This design was run with a modified .lib file in place of the original IHP SG13G2 PDK's. Gate delays, capacitances and power were changed (see the excerpt below), so these are not the results of the original IHP SG13G2. The PDK's .lef, .gds and wire RC files are unchanged.

**src/rtl/ddr_burst_arbiter.sv**
```systemverilog
// Round-robin arbiter sharing the ddr_controller burst port among NREQ cache requesters.
// One burst in flight; beats, write-data strobes and completion are routed to the granted requester only.
//
// state   | meaning
// --------+--------------------------------------------------------------
// S_IDLE  | no burst; choose next requester once calibration is complete
// S_BURST | grant held, burst request high until its matching finish
// S_DONE  | one-cycle completion pulse to the requester just served
module ddr_burst_arbiter #(
    parameter int NREQ           = 4,
    parameter int DDR_DATA_WIDTH = 128,
    parameter int DDR_ADDR_WIDTH = 28,
    parameter int LEN_WIDTH      = 10
) (
    input  logic                               clk,
    input  logic                               rst_n,
    input  logic                               calib_done,
    input  logic [NREQ-1:0]                    req,
    input  logic [NREQ-1:0]                    req_we,
    input  logic [NREQ*DDR_ADDR_WIDTH-1:0]     req_addr,
    input  logic [NREQ*LEN_WIDTH-1:0]          req_len,
    input  logic [NREQ*DDR_DATA_WIDTH-1:0]     req_wdata,
    output logic [NREQ-1:0]                    grant,
    output logic [NREQ-1:0]                    done,
    output logic [NREQ-1:0]                    rd_valid,
    output logic [NREQ-1:0]                    wr_data_req,
    output logic [DDR_DATA_WIDTH-1:0]          rd_data,
    output logic                               rd_burst_req,
    output logic                               wr_burst_req,
    output logic [DDR_ADDR_WIDTH-1:0]          rd_burst_addr,
    output logic [DDR_ADDR_WIDTH-1:0]          wr_burst_addr,
    output logic [LEN_WIDTH-1:0]               rd_burst_len,
    output logic [LEN_WIDTH-1:0]               wr_burst_len,
    output logic [DDR_DATA_WIDTH-1:0]          wr_burst_data,
    input  logic                               rd_burst_data_valid,
    input  logic                               wr_burst_data_req,
    input  logic                               rd_burst_finish,
    input  logic                               wr_burst_finish,
    input  logic [DDR_DATA_WIDTH-1:0]          rd_burst_data,
    output logic                               busy,
    output logic                               len_err
);

    localparam int AW = DDR_ADDR_WIDTH;
    localparam int DW = DDR_DATA_WIDTH;
    localparam int LW = LEN_WIDTH;
    localparam int PW = (NREQ > 1) ? $clog2(NREQ) : 1;

    typedef enum logic [1:0] {
        S_IDLE  = 2'd0,
        S_BURST = 2'd1,
        S_DONE  = 2'd2
    } state_t;

    state_t          state;
    logic [PW-1:0]   ptr;
    logic [PW-1:0]   gidx;
    logic [PW-1:0]   win_idx;
    logic [PW-1:0]   cand;
    logic            win_found;
    logic [AW-1:0]   pick_addr;
    logic [LW-1:0]   pick_len;
    logic [AW-1:0]   lat_addr;
    logic [LW-1:0]   lat_len;
    logic            lat_we;
    logic [LW:0]     beat_cnt;
    logic [LW:0]     beat_nxt;
    logic            strobe;
    logic            in_range;
    logic            finish_hit;
    logic            fwd;

    always_comb begin
        win_found = 1'b0;
        win_idx   = '0;
        cand      = '0;
        for (int k = 1; k <= NREQ; k++) begin
            cand = PW'((int'(ptr) + k) % NREQ);
            if (!win_found && req[cand]) begin
                win_found = 1'b1;
                win_idx   = cand;
            end
        end
    end

    always_comb begin
        pick_addr = req_addr[int'(win_idx)*AW +: AW];
        pick_len  = req_len[int'(win_idx)*LW +: LW];
    end

    // Beats past the latched length are counted (for len_err) but never forwarded.
    assign strobe     = lat_we ? wr_burst_data_req : rd_burst_data_valid;
    assign finish_hit = lat_we ? wr_burst_finish : rd_burst_finish;
    assign in_range   = beat_cnt < {1'b0, lat_len};
    assign beat_nxt   = (strobe && !(&beat_cnt)) ? beat_cnt + 1'b1 : beat_cnt;
    assign fwd        = (state == S_BURST) && in_range;

    assign rd_valid    = (fwd && !lat_we && rd_burst_data_valid) ? grant : '0;
    assign wr_data_req = (fwd &&  lat_we && wr_burst_data_req)   ? grant : '0;
    assign rd_data     = rd_burst_data;
    assign busy        = (state != S_IDLE);

    assign rd_burst_addr = lat_addr;
    assign wr_burst_addr = lat_addr;
    assign rd_burst_len  = lat_len;
    assign wr_burst_len  = lat_len;

    always_comb begin
        wr_burst_data = '0;
        for (int i = 0; i < NREQ; i++) begin
            if (grant[i]) begin
                wr_burst_data = req_wdata[i*DW +: DW];
            end
        end
    end

    always_ff @(posedge clk or negedge rst_n) begin
        if (!rst_n) begin
            state        <= S_IDLE;
            ptr          <= PW'(NREQ - 1);
            gidx         <= '0;
            grant        <= '0;
            done         <= '0;
            rd_burst_req <= 1'b0;
            wr_burst_req <= 1'b0;
            lat_addr     <= '0;
            lat_len      <= '0;
            lat_we       <= 1'b0;
            beat_cnt     <= '0;
            len_err      <= 1'b0;
        end else begin
            case (state)
                S_IDLE: begin
                    done <= '0;
                    if (calib_done && win_found) begin
                        grant          <= '0;
                        grant[win_idx] <= 1'b1;
                        gidx           <= win_idx;
                        lat_addr       <= pick_addr;
                        lat_len        <= pick_len;
                        lat_we         <= req_we[win_idx];
                        beat_cnt       <= '0;
                        rd_burst_req   <= (pick_len != '0) && !req_we[win_idx];
                        wr_burst_req   <= (pick_len != '0) &&  req_we[win_idx];
                        state          <= S_BURST;
                    end
                end
                S_BURST: begin
                    beat_cnt <= beat_nxt;
                    // Zero-length requests complete without ever touching the controller.
                    if (lat_len == '0) begin
                        done  <= grant;
                        grant <= '0;
                        ptr   <= gidx;
                        state <= S_DONE;
                    end else if (finish_hit) begin
                        done         <= grant;
                        grant        <= '0;
                        ptr          <= gidx;
                        rd_burst_req <= 1'b0;
                        wr_burst_req <= 1'b0;
                        if (beat_nxt != {1'b0, lat_len}) begin
                            len_err <= 1'b1;
                        end
                        state <= S_DONE;
                    end
                end
                S_DONE: begin
                    done  <= '0;
                    state <= S_IDLE;
                end
                default: begin
                    state <= S_IDLE;
                end
            endcase
        end
    end

endmodule

```
**config.mk**
```make
export PLATFORM = ihp-sg13g2
export DESIGN_NAME = ddr_burst_arbiter
export DESIGN_NICKNAME = d
export VERILOG_FILES = /design/src/rtl/ddr_burst_arbiter.sv
export SDC_FILE = /design/constraint.sdc
export NUM_CORES = 1
export LEC_CHECK = 0
export BUFFER_PORTS_ARGS = -buffer_cell sg13g2_buf_1
export CORE_AREA = 18 18 373 376
export DETAILED_ROUTE_END_ITERATION = 10
export DIE_AREA = 0 0 391 394
export HOLD_SLACK_MARGIN = 0.05
export LIB_FILES = /design/modified/sg13g2_stdcell_typ_1p20V_25C.lib
export SLEW_MARGIN = 20
export SYNTH_ARGS = -nofsm -noshare
export SYNTH_HDL_FRONTEND = slang
export SYNTH_SLANG_ARGS = --single-unit
```
**constraint.sdc**
```tcl
create_clock -name clk -period 2.7 [get_ports clk]
set_input_delay 0.54 -clock clk [delete_from_list [all_inputs] [get_ports clk]]
set_output_delay 0.54 -clock clk [all_outputs]
set_load 0.01 [all_outputs]
```
**ihp-sg13g2_excerpts/config.mk**
```make
# Excerpt of ihp-sg13g2/config.mk
# The design's config.mk overrides what is set with ?=.
export DONT_USE_CELLS += \
sg13g2_lgcp_1 \
sg13g2_sighold \
sg13g2_slgcp_1 \
sg13g2_dfrbp_2
export IO_PLACER_V ?= Metal2
export IO_PLACER_H ?= Metal3
export CORE_MARGIN ?= 17.5
export PLACE_DENSITY ?= 0.65
export MIN_ROUTING_LAYER    ?= Metal2
export MAX_ROUTING_LAYER    ?= Metal5
```
**ihp-sg13g2_excerpts/tech.lef**
```lef
# Excerpt of ihp-sg13g2/lef/sg13g2_tech.lef
LAYER Metal1
  TYPE ROUTING ;
  DIRECTION HORIZONTAL ;
  PITCH 0.42 ;
  WIDTH 0.16 ;
END Metal1
LAYER Metal2
  TYPE ROUTING ;
  DIRECTION VERTICAL ;
  PITCH 0.48 ;
  WIDTH 0.20 ;
END Metal2
LAYER Metal3
  TYPE ROUTING ;
  DIRECTION HORIZONTAL ;
  PITCH 0.42 ;
  WIDTH 0.20 ;
END Metal3
LAYER Metal4
  TYPE ROUTING ;
  DIRECTION VERTICAL ;
  PITCH 0.48 ;
  WIDTH 0.20 ;
END Metal4
LAYER Metal5
  TYPE ROUTING ;
  DIRECTION HORIZONTAL ;
  PITCH 0.42 ;
  WIDTH 0.20 ;
END Metal5
# Excerpt of ihp-sg13g2/lef/sg13g2_stdcell.lef
SITE CoreSite
  CLASS CORE ;
  SIZE 0.48 BY 3.78 ;
END CoreSite
```
**ihp-sg13g2_excerpts/setRC.tcl**
```tcl
# Excerpt of ihp-sg13g2/setRC.tcl
# Resistance in kohm and capacitance in pF, per um of wire. Final timing uses extracted values instead.
set_layer_rc -layer Metal2 -resistance 2.53519E-03 -capacitance 1.69121E-04
set_layer_rc -layer Metal3 -resistance 1.54329E-03 -capacitance 1.82832E-04
set_layer_rc -layer Metal4 -resistance 6.31424E-04 -capacitance 1.66454E-04
set_layer_rc -layer Metal5 -resistance 6.84051E-04 -capacitance 8.57431E-05
set_wire_rc -signal -resistance 2.07259E-03 -capacitance 1.73072E-04
set_wire_rc -clock -resistance 2.48603E-03 -capacitance 1.44812E-04
```
**ihp-sg13g2_excerpts/modified/cells.lib**
```liberty
/* modified .lib (not the original values) */
/* Excerpt of the modified library that the flow read. It holds, for a selection of cell families,
   the type with the most instances after synthesis of the first run. It also covers part of the
   worst setup path after synthesis of the first run. Delay tables are given for some arcs of that
   path, cut to the rows and columns near its slews and loads. Where several tables fit an arc's
   edges, the slowest sets its delay; tables that set no delay on this path are left out. The other
   tables are samples, cut to their first index points. Other cells, attributes and tables are
   omitted. */
/* /design/modified/sg13g2_stdcell_typ_1p20V_25C.lib (modified) */
library (sg13g2_stdcell_typ_1p20V_25C) {
  delay_model : table_lookup;
  capacitive_load_unit (1,pf);
  leakage_power_unit : "1pW";
  time_unit : "1ns";
  voltage_unit : "1V";
  nom_voltage : 1.2;
  power_lut_template (POWER_7x7ds1) {
    variable_1 : input_transition_time;
    variable_2 : total_output_net_capacitance;
  }
  lu_table_template (TIMING_DELAY_7x7ds1) {
    variable_1 : input_net_transition;
    variable_2 : total_output_net_capacitance;
  }
  power_lut_template (passive_POWER_7x1ds1) {
    variable_1 : input_transition_time;
  }
  cell (sg13g2_a21oi_1) {
    area : 9.072;
    cell_leakage_power : 164.847;
    pin (Y) {
      direction : "output";
      function : "!((A1*A2)+B1)";
      max_capacitance : 0.3;
    }
    pin (A1) {
      direction : "input";
      capacitance : 0.00346601;
    }
    pin (A2) {
      direction : "input";
      capacitance : 0.00350691;
    }
    pin (B1) {
      direction : "input";
      capacitance : 0.00331003;
    }
  }
  cell (sg13g2_a22oi_1) {
    area : 10.8486;
    pin (Y) {
      direction : "output";
      function : "!((A1*A2)+(B1*B2))";
      max_capacitance : 0.3;
      timing () {
        related_pin : "A2";
        timing_sense : negative_unate;
        timing_type : combinational;
        when : "(A1 * B1)";
        cell_fall (TIMING_DELAY_7x7ds1) {
          index_1 ("0.0186, 0.0966");
          index_2 ("0.001, 0.0234");
          values ( \
            "0.0377382, 0.111815", \
            "0.0612855, 0.140934" \
          );
        }
      }
    }
    pin (A1) {
      direction : "input";
      capacitance : 0.00356915;
    }
    pin (A2) {
      direction : "input";
      capacitance : 0.00356004;
    }
    pin (B1) {
      direction : "input";
      capacitance : 0.00349355;
    }
    pin (B2) {
      direction : "input";
      capacitance : 0.0034677;
    }
  }
  cell (sg13g2_and2_1) {
    area : 9.072;
    cell_leakage_power : 170.636;
    pin (X) {
      direction : "output";
      function : "(A*B)";
      max_capacitance : 0.3;
      timing () {
        related_pin : "A";
        timing_sense : positive_unate;
        timing_type : combinational;
        cell_rise (TIMING_DELAY_7x7ds1) {
          index_1 ("0.0186, 0.0966");
          index_2 ("0.001, 0.0234");
          values ( \
            "0.0444193, 0.0905049", \
            "0.0659864, 0.112724" \
          );
        }
      }
    }
    pin (A) {
      direction : "input";
      capacitance : 0.00266969;
    }
    pin (B) {
      direction : "input";
      capacitance : 0.00266293;
    }
  }
  cell (sg13g2_buf_1) {
    area : 7.2576;
    cell_leakage_power : 253.729;
    pin (X) {
      direction : "output";
      function : "A";
      max_capacitance : 0.3;
      internal_power () {
        related_pin : "A";
        rise_power (POWER_7x7ds1) {
          index_1 ("0.0186, 0.0966");
          index_2 ("0.001, 0.0234, 0.039");
          values ( \
            "0.00657158, 0.00704308, 0.00703097", \
            "0.00625951, 0.00664598, 0.0067343" \
          );
        }
      }
    }
    pin (A) {
      direction : "input";
      capacitance : 0.00334982;
    }
  }
  cell (sg13g2_buf_4) {
    area : 14.5152;
    pin (X) {
      direction : "output";
      function : "A";
      max_capacitance : 1.2;
      timing () {
        related_pin : "A";
        timing_sense : positive_unate;
        timing_type : combinational;
        cell_rise (TIMING_DELAY_7x7ds1) {
          index_1 ("0.0186, 0.0966");
          index_2 ("0.001, 0.0936");
          values ( \
            "0.0545643, 0.112783", \
            "0.0866727, 0.145803" \
          );
        }
      }
    }
    pin (A) {
      direction : "input";
      capacitance : 0.00547918;
    }
  }
  cell (sg13g2_dfrbpq_1) {
    area : 48.9888;
    cell_leakage_power : 985.296;
    pin (Q) {
      direction : "output";
      function : "IQ";
      max_capacitance : 0.3;
      timing () {
        related_pin : "CLK";
        timing_sense : non_unate;
        timing_type : rising_edge;
        cell_rise (TIMING_DELAY_7x7ds1) {
          index_1 ("0.0186, 0.0966, 0.174");
          index_2 ("0.001, 0.0234, 0.039");
          values ( \
            "0.146933, 0.208263, 0.24898", \
            "0.18225, 0.24412, 0.284946", \
            "0.206379, 0.268135, 0.308951" \
          );
        }
      }
    }
    pin (CLK) {
      direction : "input";
      capacitance : 0.00288047;
      internal_power () {
        rise_power (passive_POWER_7x1ds1) {
          index_1 ("0.0186, 0.0966");
          values ( \
            "0.00740136, 0.00714254" \
          );
        }
      }
    }
    pin (D) {
      direction : "input";
      capacitance : 0.0014764;
    }
    pin (RESET_B) {
      direction : "input";
      capacitance : 0.00529013;
    }
    ff (IQ,IQN) {
      clear : "RESET_B'";
      clocked_on : "CLK";
      next_state : "D";
    }
  }
  cell (sg13g2_inv_1) {
    area : 5.4432;
    cell_leakage_power : 144.907;
    pin (Y) {
      direction : "output";
      function : "!(A)";
      max_capacitance : 0.3;
      timing () {
        related_pin : "A";
        timing_sense : negative_unate;
        timing_type : combinational;
        cell_rise (TIMING_DELAY_7x7ds1) {
          index_1 ("0.0186, 0.0966");
          index_2 ("0.001, 0.0234");
          values ( \
            "0.0119275, 0.0492402", \
            "0.0231034, 0.0738798" \
          );
        }
      }
    }
    pin (A) {
      direction : "input";
      capacitance : 0.00283878;
    }
  }
  cell (sg13g2_mux2_1) {
    area : 18.144;
    cell_leakage_power : 354.728;
    pin (X) {
      direction : "output";
      function : "(!S*A0)+(S*A1)";
      max_capacitance : 0.3;
    }
    pin (A0) {
      direction : "input";
      capacitance : 0.00291958;
    }
    pin (A1) {
      direction : "input";
      capacitance : 0.00302884;
    }
    pin (S) {
      direction : "input";
      capacitance : 0.00530283;
    }
  }
  cell (sg13g2_mux4_1) {
    area : 38.1024;
    pin (X) {
      direction : "output";
      function : "(A0*(!S0*!S1))+(A1*(S0*!S1))+(A2*(!S0*S1))+(A3*(S0*S1))";
      max_capacitance : 0.3;
      timing () {
        related_pin : "S1";
        timing_sense : negative_unate;
        timing_type : combinational;
        when : "(A0 * !A2 * !S0)";
        cell_fall (TIMING_DELAY_7x7ds1) {
          index_1 ("0.0186, 0.0966, 0.174");
          index_2 ("0.001, 0.0234");
          values ( \
            "0.0527093, 0.0919853", \
            "0.0694624, 0.108122", \
            "0.0801023, 0.118534" \
          );
        }
      }
    }
    pin (A0) {
      direction : "input";
      capacitance : 0.00292152;
    }
    pin (A1) {
      direction : "input";
      capacitance : 0.00289773;
    }
    pin (A2) {
      direction : "input";
      capacitance : 0.0029201;
    }
    pin (A3) {
      direction : "input";
      capacitance : 0.00298495;
    }
    pin (S0) {
      direction : "input";
      capacitance : 0.00866122;
    }
    pin (S1) {
      direction : "input";
      capacitance : 0.00526895;
    }
  }
  cell (sg13g2_nand2_1) {
    area : 7.2576;
    cell_leakage_power : 125.118;
    pin (Y) {
      direction : "output";
      function : "!(A*B)";
      max_capacitance : 0.3;
      timing () {
        related_pin : "A";
        timing_sense : negative_unate;
        timing_type : combinational;
        cell_rise (TIMING_DELAY_7x7ds1) {
          index_1 ("0.0186, 0.0966, 0.174");
          index_2 ("0.001, 0.0234, 0.039");
          values ( \
            "0.0161298, 0.0616708, 0.0923682", \
            "0.031031, 0.0919542, 0.123747", \
            "0.0384673, 0.115949, 0.151538" \
          );
        }
      }
    }
    pin (A) {
      direction : "input";
      capacitance : 0.00328996;
    }
    pin (B) {
      direction : "input";
      capacitance : 0.00339506;
    }
  }
  cell (sg13g2_nor2_1) {
    area : 7.2576;
    cell_leakage_power : 181.602;
    pin (Y) {
      direction : "output";
      function : "!(A+B)";
      max_capacitance : 0.3;
    }
    pin (A) {
      direction : "input";
      capacitance : 0.0035576;
    }
    pin (B) {
      direction : "input";
      capacitance : 0.0034153;
    }
  }
  cell (sg13g2_nor4_2) {
    area : 21.7728;
    pin (Y) {
      direction : "output";
      function : "!(A+B+C+D)";
      max_capacitance : 0.6;
      timing () {
        related_pin : "D";
        timing_sense : negative_unate;
        timing_type : combinational;
        cell_rise (TIMING_DELAY_7x7ds1) {
          index_1 ("0.0186, 0.0966, 0.174");
          index_2 ("0.001, 0.0468, 0.078");
          values ( \
            "0.0392275, 0.214146, 0.330514", \
            "0.0545184, 0.230285, 0.347102", \
            "0.0657783, 0.247487, 0.364191" \
          );
        }
      }
    }
    pin (A) {
      direction : "input";
      capacitance : 0.00673789;
    }
    pin (B) {
      direction : "input";
      capacitance : 0.00668908;
    }
    pin (C) {
      direction : "input";
      capacitance : 0.00663631;
    }
    pin (D) {
      direction : "input";
      capacitance : 0.00647474;
    }
  }
  cell (sg13g2_o21ai_1) {
    area : 9.072;
    cell_leakage_power : 208.956;
    pin (Y) {
      direction : "output";
      function : "!((A1+A2)*B1)";
      max_capacitance : 0.3;
      timing () {
        related_pin : "A1";
        timing_sense : negative_unate;
        timing_type : combinational;
        cell_fall (TIMING_DELAY_7x7ds1) {
          index_1 ("0.0186, 0.0966");
          index_2 ("0.001, 0.0234, 0.039");
          values ( \
            "0.0291959, 0.0890719, 0.12984", \
            "0.0461237, 0.11123, 0.152293" \
          );
        }
      }
      internal_power () {
        related_pin : "B1";
        rise_power (POWER_7x7ds1) {
          index_1 ("0.0186, 0.0966, 0.174");
          index_2 ("0.001, 0.0234, 0.039");
          values ( \
            "0.00205411, 0.00267701, 0.00266777", \
            "0.00186809, 0.00239073, 0.002438", \
            "0.00204793, 0.00221528, 0.00238067" \
          );
        }
      }
    }
    pin (A1) {
      direction : "input";
      capacitance : 0.00488875;
    }
    pin (A2) {
      direction : "input";
      capacitance : 0.00484387;
    }
    pin (B1) {
      direction : "input";
      capacitance : 0.00465396;
    }
  }
  cell (sg13g2_or2_1) {
    area : 9.072;
    cell_leakage_power : 144.768;
    pin (X) {
      direction : "output";
      function : "(A+B)";
      max_capacitance : 0.3;
    }
    pin (A) {
      direction : "input";
      capacitance : 0.00269094;
    }
    pin (B) {
      direction : "input";
      capacitance : 0.00250386;
    }
  }
  cell (sg13g2_or4_1) {
    area : 14.5152;
    pin (X) {
      direction : "output";
      function : "(A+B+C+D)";
      max_capacitance : 0.3;
      timing () {
        related_pin : "B";
        timing_sense : positive_unate;
        timing_type : combinational;
        cell_fall (TIMING_DELAY_7x7ds1) {
          index_1 ("0.0186, 0.0966");
          index_2 ("0.001, 0.0234");
          values ( \
            "0.1505, 0.222654", \
            "0.172516, 0.244801" \
          );
        }
      }
    }
    pin (A) {
      direction : "input";
      capacitance : 0.00282076;
    }
    pin (B) {
      direction : "input";
      capacitance : 0.00272189;
    }
    pin (C) {
      direction : "input";
      capacitance : 0.00268619;
    }
    pin (D) {
      direction : "input";
      capacitance : 0.0025967;
    }
  }
  cell (sg13g2_xnor2_1) {
    area : 14.5152;
    cell_leakage_power : 294.098;
    pin (Y) {
      direction : "output";
      function : "!(A^B)";
      max_capacitance : 0.3;
      timing () {
        related_pin : "A";
        timing_sense : non_unate;
        timing_type : combinational;
        cell_rise (TIMING_DELAY_7x7ds1) {
          index_1 ("0.0186, 0.0966, 0.174");
          index_2 ("0.001, 0.0234, 0.039");
          values ( \
            "0.0353575, 0.12117, 0.179626", \
            "0.0532596, 0.142079, 0.200771", \
            "0.0643807, 0.160139, 0.219338" \
          );
        }
      }
    }
    pin (A) {
      direction : "input";
      capacitance : 0.00646506;
    }
    pin (B) {
      direction : "input";
      capacitance : 0.00585156;
    }
  }
}
```
(results with the modified .lib)
Cells and area after synthesis of the first run, for the excerpt's cell types
Cells by type: buf_1 (number 258, area of all instances 1872.5 µm²); o21ai_1 (number 155, area of all instances 1406.2 µm²); nand2_1 (number 152, area of all instances 1103.2 µm²); nor2_1 (number 145, area of all instances 1052.4 µm²); a21oi_1 (number 143, area of all instances 1297.3 µm²); a22oi_1 (number 134, area of all instances 1453.7 µm²); dfrbpq_1 (number 67, area of all instances 3282.2 µm²); mux2_1 (number 44, area of all instances 798.3 µm²); mux4_1 (number 39, area of all instances 1486.0 µm²); and2_1 (number 18, area of all instances 163.3 µm²); inv_1 (number 12, area of all instances 65.3 µm²); buf_4 (number 8, area of all instances 116.1 µm²); xnor2_1 (number 8, area of all instances 116.1 µm²); or2_1 (number 5, area of all instances 45.4 µm²); nor4_2 (number 2, area of all instances 43.5 µm²); or4_1 (number 2, area of all instances 29.0 µm²); other types (16) (number 96, area of all instances 1036.0 µm²); all cells (number 1288, area of all instances 15366.5 µm²).

Cell delays on the worst setup path before layout of the first run
OpenSTA, ideal clock, no wires.

Path type: input -> register. Input arrival: 0.5400 ns.

Arcs: nor2b_1 (arc B_N to Y, transitions rise to rise, slew at the input 0.0000 ns, load 0.0103 pF, cell delay 0.0745 ns); a22oi_1 (arc A2 to Y, transitions rise to fall, slew at the input 0.0643 ns, load 0.0045 pF, cell delay 0.0637 ns); o21ai_1 (arc B1 to Y, transitions fall to rise, slew at the input 0.0473 ns, load 0.0057 pF, cell delay 0.0333 ns); buf_4 (arc A to X, transitions rise to rise, slew at the input 0.0589 ns, load 0.0802 pF, cell delay 0.1213 ns); buf_8 (arc A to X, transitions rise to rise, slew at the input 0.0729 ns, load 0.0844 pF, cell delay 0.0887 ns); mux4_1 (arc S1 to X, transitions rise to fall, slew at the input 0.0434 ns, load 0.0057 pF, cell delay 0.0662 ns); or4_1 (arc B to X, transitions fall to fall, slew at the input 0.0229 ns, load 0.0063 pF, cell delay 0.1686 ns); nor4_2 (arc D to Y, transitions fall to rise, slew at the input 0.0436 ns, load 0.0101 pF, cell delay 0.0791 ns); o21ai_1 (arc A1 to Y, transitions rise to fall, slew at the input 0.0928 ns, load 0.0015 pF, cell delay 0.0467 ns).

Data arrival time: 1.2821 ns. Data required time: 2.5881 ns. Slack: 1.3061 ns.

(results with the modified .lib)
==> reports/qor.csv, run 1 <==
metric,value,unit
clk_latency,0.20,ns
finClkSkew,0.0114,ns
power.density,508,nW/um^2
endpoint_kind,output port,
io_buffers,902,
crit_path_start_kind,register,
worstMarginPinSlew,0.636,ns
synthMuxAreaShare,14.9,%
timing.rr.end,rd_burst_addr[9]$_DFFE_PN0P_,
grtUsageTotal,9.24,%
rows,94,
worstHoldStart,gidx[0]$_DFFE_PN0P_,
post_drt_via_cell_ratio,6.34,
fp.dieH,394,um
max_clock_freq,0.462,GHz
clk_pin_slew,0.02,ns
synth_comb_area_leader,compound AO/OA/AOI/OAI gates,
drive_gt1_share,2.17,%
r2r_start,ptr[1]$_DFFE_PN1P_,
worst-path-buf-inv,1,
ctsRootBufferMaster,buf_16,
rsz0062_at_grt,false,
synth.largest_area_cell,dfrbpq_1,
crit_path_max_incr_delay,0.51,ns
r2r_slack,1.11,ns
finalWorstSetupSlack,0.536,ns
metal2_length,49200,um
cts_tree,built,
initial_core_util,12.2,%
syn-cell-area,15400,um^2
numCtsBuffers,17,
grt_max_degree,17,
cp.depth,8,
crit_required,2.16,ns
yosysTopAreaCellShare,21.4,%
cts_max_level,4,
cap_violations,0,
syn-mean-instance-area,11.9,um^2
fillers,9415,
drv_fanout,1,
path_class,reg2out,
clock_sinks,67,
vias,13482,
hold_buffers,0,
violations,max-fanout violations,
endpoint,rd_valid[1],
pin_count,1159,
topRoutingLayerUsed,Metal5,
die_x,391,um
clockBufferDepth,2,
globalRouteOverflowTotal,0,
final_nets,2918,
p_leak,9320,nW
antenna_left,0,
cts_resized,0,
cpMaxStageDelayCell,nor4_1,
gp_congestion,0.718,
first_iter_violations,997,
wl_metal3,53500,um
maxSlewHeadroom,74.6,%
routedWlPerCell,53.9,um
wl_metal4,8830,um
outcome,"finished, violations left",
hold_viol,0,
dieArea,154000,um^2
dp_hpwl,106000,um
drt-pass1-iter-count,5,
synth_warnings,1,
path_max_fanout,7,
synth-simple-area-share,20.4,%
grt_pass1_vias,13274,
yosysSeqAreaShare,21.4,%
ir_drop,0.00742,V
ff2ff_path_depth,7,
worstPathArrival,1.62,ns
synth_cells,1288,
ys.flop_type,dfrbpq_1,
ys_ff_latch,67,
ys_types,32,
area_growth,44.1,%
pre_cts_ws,0.722,ns
whs_path_depth,1,
grt_antenna_before_repair,15,
totalWireLength,115000,um
taps,0,
final.min_clock_period,2.16,ns
cpMostUsedCell,a21oi_1,
min_path_type,reg2reg,
synth.area.top_cells,"dfrbpq_1 (21%), buf_1 (12%), mux4_1 (9.7%), a22oi_1 (9.5%), o21ai_1 (9.2%)",
finalSetupViolations,0,
tns,0,ns
cts_setup_buffers,0,
finalPower,0.0112,W
synth_xor_area_share,1.32,%
period_share,80.2,%
yosys-top-cells-count,"buf_1 (258), o21ai_1 (155), nand2_1 (152), nor2_1 (145), a21oi_1 (143)",
yosysMostFrequentCell,buf_1,
crit_path_start,rd_burst_len[7]$_DFFE_PN0P_,
grt_pass1_wl,144000,um
crit_family,simple AND/OR/NAND/NOR gates,
crit_chain,"nand2b_1, a21oi_1, a21oi_1, o21ai_1, a22oi_1, nor4_1, and2_1, buf_1",
drc_errors,0,
synth-compound-area-share,27.6,%
coreArea,126000,um^2
maxSlewViolCount,0,
syn_nets,2095,
-- worst register-to-register path: stages, from the launching register on --
cell,delay (ns)
dfrbpq_1,0.25
nand2b_2,0.11
a21oi_2,0.04
o21ai_1,0.33
buf_1,0.25
buf_1,0.30
mux4_1,0.16
mux2_1,0.05
-- power breakdown --
| part | total (W) | switching, W | internal, W |
|---|---|---|---|
| clock | 0.00154 | 0.000479 | 0.00105 |
| sequential | 0.00164 | 0.000360 | 0.00128 |
| combinational | 0.00806 | 0.00509 | 0.00298 |
-- layer usage --
| layer | up-vias | track usage, % |
|---|---|---|
| Metal5 | - | 0.890 |
| Metal4 | 91 | 1.84 |
| Metal1 | 6169 | - |
| Metal2 | 6492 | 19.2 |
| Metal3 | 730 | 15.4 |
-- cells in the final DEF (no fill, tap or decap), types with 2 or more instances in the layout --
cell type	count
mux2_1	44
buf_1	1059
or2_1	5
nor2b_1	8
a21oi_1	143
nand4_1	6
nand3_1	16
nand2b_1	20
antennanp	5
buf_4	3
buf_8	7
inv_1	25
nand2_1	152
buf_16	18
nor3_1	3
dfrbpq_1	67
buf_2	14
nor4_1	7
mux4_1	39
nand3b_1	3
or4_1	2
nor2_1	145
and3_1	5
and2_1	18
o21ai_1	155
a22oi_1	134
a21o_1	4
nor4_2	2
xor2_1	6
xnor2_1	8
-- metrics by stage --
| stage | area, um^2 | hold slack (ns) | utilization, % | std cells |
|---|---|---|---|---|
| after global routing | 22100 | 0.257 | 17.6 | 2126 |
| final | 22100 | 0.249 | 17.6 | 2127 |
| after CTS | 22100 | 0.251 | 17.6 | 2122 |
| after detailed placement | 21300 | 0.245 | 16.9 | 2092 |
| after floorplan | 15400 | 0.228 | - | 1288 |
| after global placement | 21300 | 0.241 | 16.9 | 2092 |
-- area by class of cell --
type | count | area [um^2] | share of cell area [%]
inverter | 12 | 65.3 | 0.295
clock inverter | 13 | 70.8 | 0.319
timing repair buffer | 1084 | 8070 | 36.4
antenna | 5 | 27.2 | 0.123
sequential | 67 | 3280 | 14.8
multi-input combinational | 929 | 9860 | 44.5
clock buffer | 17 | 771 | 3.48
-- flip-flops by register name, summed over array words and instances, names as in the netlist, 2 cells and up --
signal and flops:
done 4, gidx 2, state 2, rd_burst_addr 28, grant 4, rd_burst_len 10
ptr 2, beat_cnt 11
-- how the worst min path moves through the flow --
stage	end	slack, ns
4_1_cts	ptr[1]$_DFFE_PN1P_	0.25
2_1_floorplan	ptr[0]$_DFFE_PN1P_	0.23
6_report	ptr[0]$_DFFE_PN1P_	0.25
3_5_place_dp	ptr[1]$_DFFE_PN1P_	0.25
5_1_grt	ptr[1]$_DFFE_PN1P_	0.26
3_3_place_gp	ptr[1]$_DFFE_PN1P_	0.24
-- logic make-up after synthesis --
logic type,after synthesis
xor+xnor,14
flops,67
compound gates,438
simple gates,394
buf+inv,292
mux,83
Note: power is estimated with default switching activity, not from simulation.
==> run 2: changes to the inputs <==
ABC_AREA = 1   (was default)
CORE_AREA = 18 18 374 377   (was 18 18 373 376)
DIE_AREA = 0 0 392 395   (was 0 0 391 394)
clock period = 2.1 ns   (was 2.7 ns; I/O delays follow)
(results with the modified .lib)
==> run 2 against run 1 <==
Compared with the run above: the flow still finishes with violations (max-fanout violations); clock power grew 27%; design area is 7.3% higher; area after synthesis is 9.9% higher; wire length up 13%; register-to-register slack worse by 0.61 ns; synthesized cell count is 26% higher; core utilization increased by 1.2 points; total power rose by 23%; sequential share of layout area fell by 1.0 points; critical path depth is 2 higher; first-iteration DRC count grew 65%; critical path type unchanged; largest cell class unchanged.
==> reports/qor.csv, run 2 <==
metric,value,unit
fillers,9513,
drive_gt1_share,4.36,%
largest_register_ffs,28,
min_path_type,reg2reg,
worstHoldStart,len_err$_DFFE_PN0P_,
cts_resized,0,
gp_congestion,0.715,
final_cell_mix,"buf_1 (1068), nor2b_1 (304), inv_1 (215)",
ys_ff_latch,67,
grt_max_degree,17,
drc_errors,0,
pin_count,1159,
endpoint,wr_burst_data[49],
clk_latency,0.19,ns
cts_max_level,4,
timing.rr.end,rd_burst_addr[18]$_DFFE_PN0P_,
final_nets,3275,
totalWireLength,129000,um
drt-pass1-iter-count,5,
grt_pass1_wl,162000,um
path_max_fanout,8,
worstPathArrival,1.36,ns
grt_use_metal2,22.6,%
routedWlPerCell,52.2,um
final_common_cell,buf_1,
globalRouteOverflowTotal,0,
max_clock_freq,0.562,GHz
r2r_start,ptr[0]$_DFFE_PN1P_,
synth.largest_area_cell,dfrbpq_1,
period_share,84.7,%
rows,94,
ctsRootBufferMaster,buf_16,
taps,0,
initial_core_util,13.4,%
ys_types,33,
syn-cell-area,16900,um^2
drv_fanout,1,
cap_violations,0,
hold_buffers,0,
outcome,"finished, violations left",
coreArea,126000,um^2
numCtsBuffers,17,
yosysMostFrequentCell,nor2b_1,
die_x,392,um
vias,15494,
syn-mean-instance-area,10.4,um^2
p_leak,9250,nW
violations,max-fanout violations,
clock_sinks,67,
grtUsageTotal,10.3,%
grt-busiest-layer,Metal2,
yosysSeqAreaShare,19.4,%
ys.flop_type,dfrbpq_1,
cts_setup_buffers,0,
r2r_slack,0.50,ns
use_metal3,17.3,%
cts_tree,built,
clk_pin_slew,0.02,ns
maxSlewHeadroom,80.3,%
synth_cells,1626,
finalSetupViolations,0,
post_drt_via_cell_ratio,6.25,
gr-usage-metal4,1.30,%
fp.dieH,395,um
endpoint_kind,output port,
hold_viol,0,
stdcell_count,2480,
io_buffers,902,
final.min_clock_period,1.78,ns
finClkSkew,0.0126,ns
power.density,581,nW/um^2
dieArea,155000,um^2
clockBufferDepth,2,
maxSlewViolCount,0,
ff2ff_path_depth,12,
dp_hpwl,120000,um
area_growth,40.7,%
path_class,reg2out,
grt_pass1_vias,14879,
synth.area.top_cells,"dfrbpq_1 (19%), nor2b_1 (16%), buf_1 (11%), a22oi_1 (11%), a21oi_1 (9.2%)",
yosysTopAreaCellShare,19.4,%
tns,0,ns
crit_path_start,grant[1]$_DFFE_PN0P_,
first_iter_violations,1644,
yosys-top-cells-count,"nor2b_1 (304), buf_1 (262), inv_1 (202), a21oi_1 (172), a22oi_1 (165)",
worstMarginPinSlew,0.495,ns
placed_cells,2449,
crit_required,1.68,ns
syn_nets,2433,
synth_warnings,1,
rsz0062_at_grt,false,
grt_antenna_before_repair,15,
ir_drop,0.0140,V
antenna_left,0,
crit_path_start_kind,register,
## run 2: cell type report
class	instances	area, um^2	area share (%)
clock inverters	13	70.8	0.298
flip-flops and latches	67	3280	13.8
multi-input cells	1072	10200	42.9
clock buffers	17	771	3.24
repair buffers	1102	8270	34.8
inverters	208	1160	4.90
diodes	1	5.44	0.0229
## run 2: logic make-up (layout without fill, tap and decap cells)
kind of cell / after synthesis / in the layout / synth area share (%)
AND/OR/NAND/NOR: 534 / 534 / 28.2
AO/OA/AOI/OAI: 521 / 521 / 30.6
buffers and inverters: 487 / 1340 / 20.2
flip-flops: 67 / 67 / 19.4
XOR/XNOR: 14 / 14 / 1.20
multiplexers: 3 / 3 / 0.322
other: 0 / 1 / 0
## run 2: worst max-delay path, cell delays in order, from the launching register on
cell      delay, ns
dfrbpq_1       0.18
inv_1          0.03
buf_4          0.09
buf_2          0.12
buf_1          0.15
buf_1          0.17
buf_1          0.16
nor2b_1        0.05
o21ai_1        0.07
a22oi_1        0.06
buf_1          0.08
## run 2: layer usage
metal   share of wire, %  wire (um)
Metal5               1.9       2470
Metal4               7.4       9510
Metal3                47      61000
Metal2                44      56400
## run 2: through the flow
stage          total power (W)  worst slack [ns]  hold slack [ns]  instance area (um^2)  util, %
6_report                0.0138             0.322            0.246                 23800     18.8
5_1_grt                 0.0149             0.190            0.256                 23800     18.8
4_1_cts                 0.0139             0.278            0.250                 23800     18.8
3_5_place_dp            0.0119             0.441            0.245                 22900     18.1
3_3_place_gp            0.0119             0.457            0.233                 22900     18.1
2_1_floorplan          0.00801             0.847            0.227                 16900        -
## run 2: how the worst min path moves through the flow
stage | end | slack, ns | cells past startpoint
2_1_floorplan | ptr[0]$_DFFE_PN1P_ | 0.23 | 1
3_3_place_gp | ptr[1]$_DFFE_PN1P_ | 0.23 | 1
3_5_place_dp | len_err$_DFFE_PN0P_ | 0.24 | 1
4_1_cts | len_err$_DFFE_PN0P_ | 0.25 | 1
5_1_grt | len_err$_DFFE_PN0P_ | 0.26 | 1
6_report | len_err$_DFFE_PN0P_ | 0.25 | 1
## run 2: where the power goes
group / switching [W] / internal (W)
logic: 0.00637 / 0.00342
clock network: 0.000588 / 0.00135
registers: 0.000441 / 0.00164
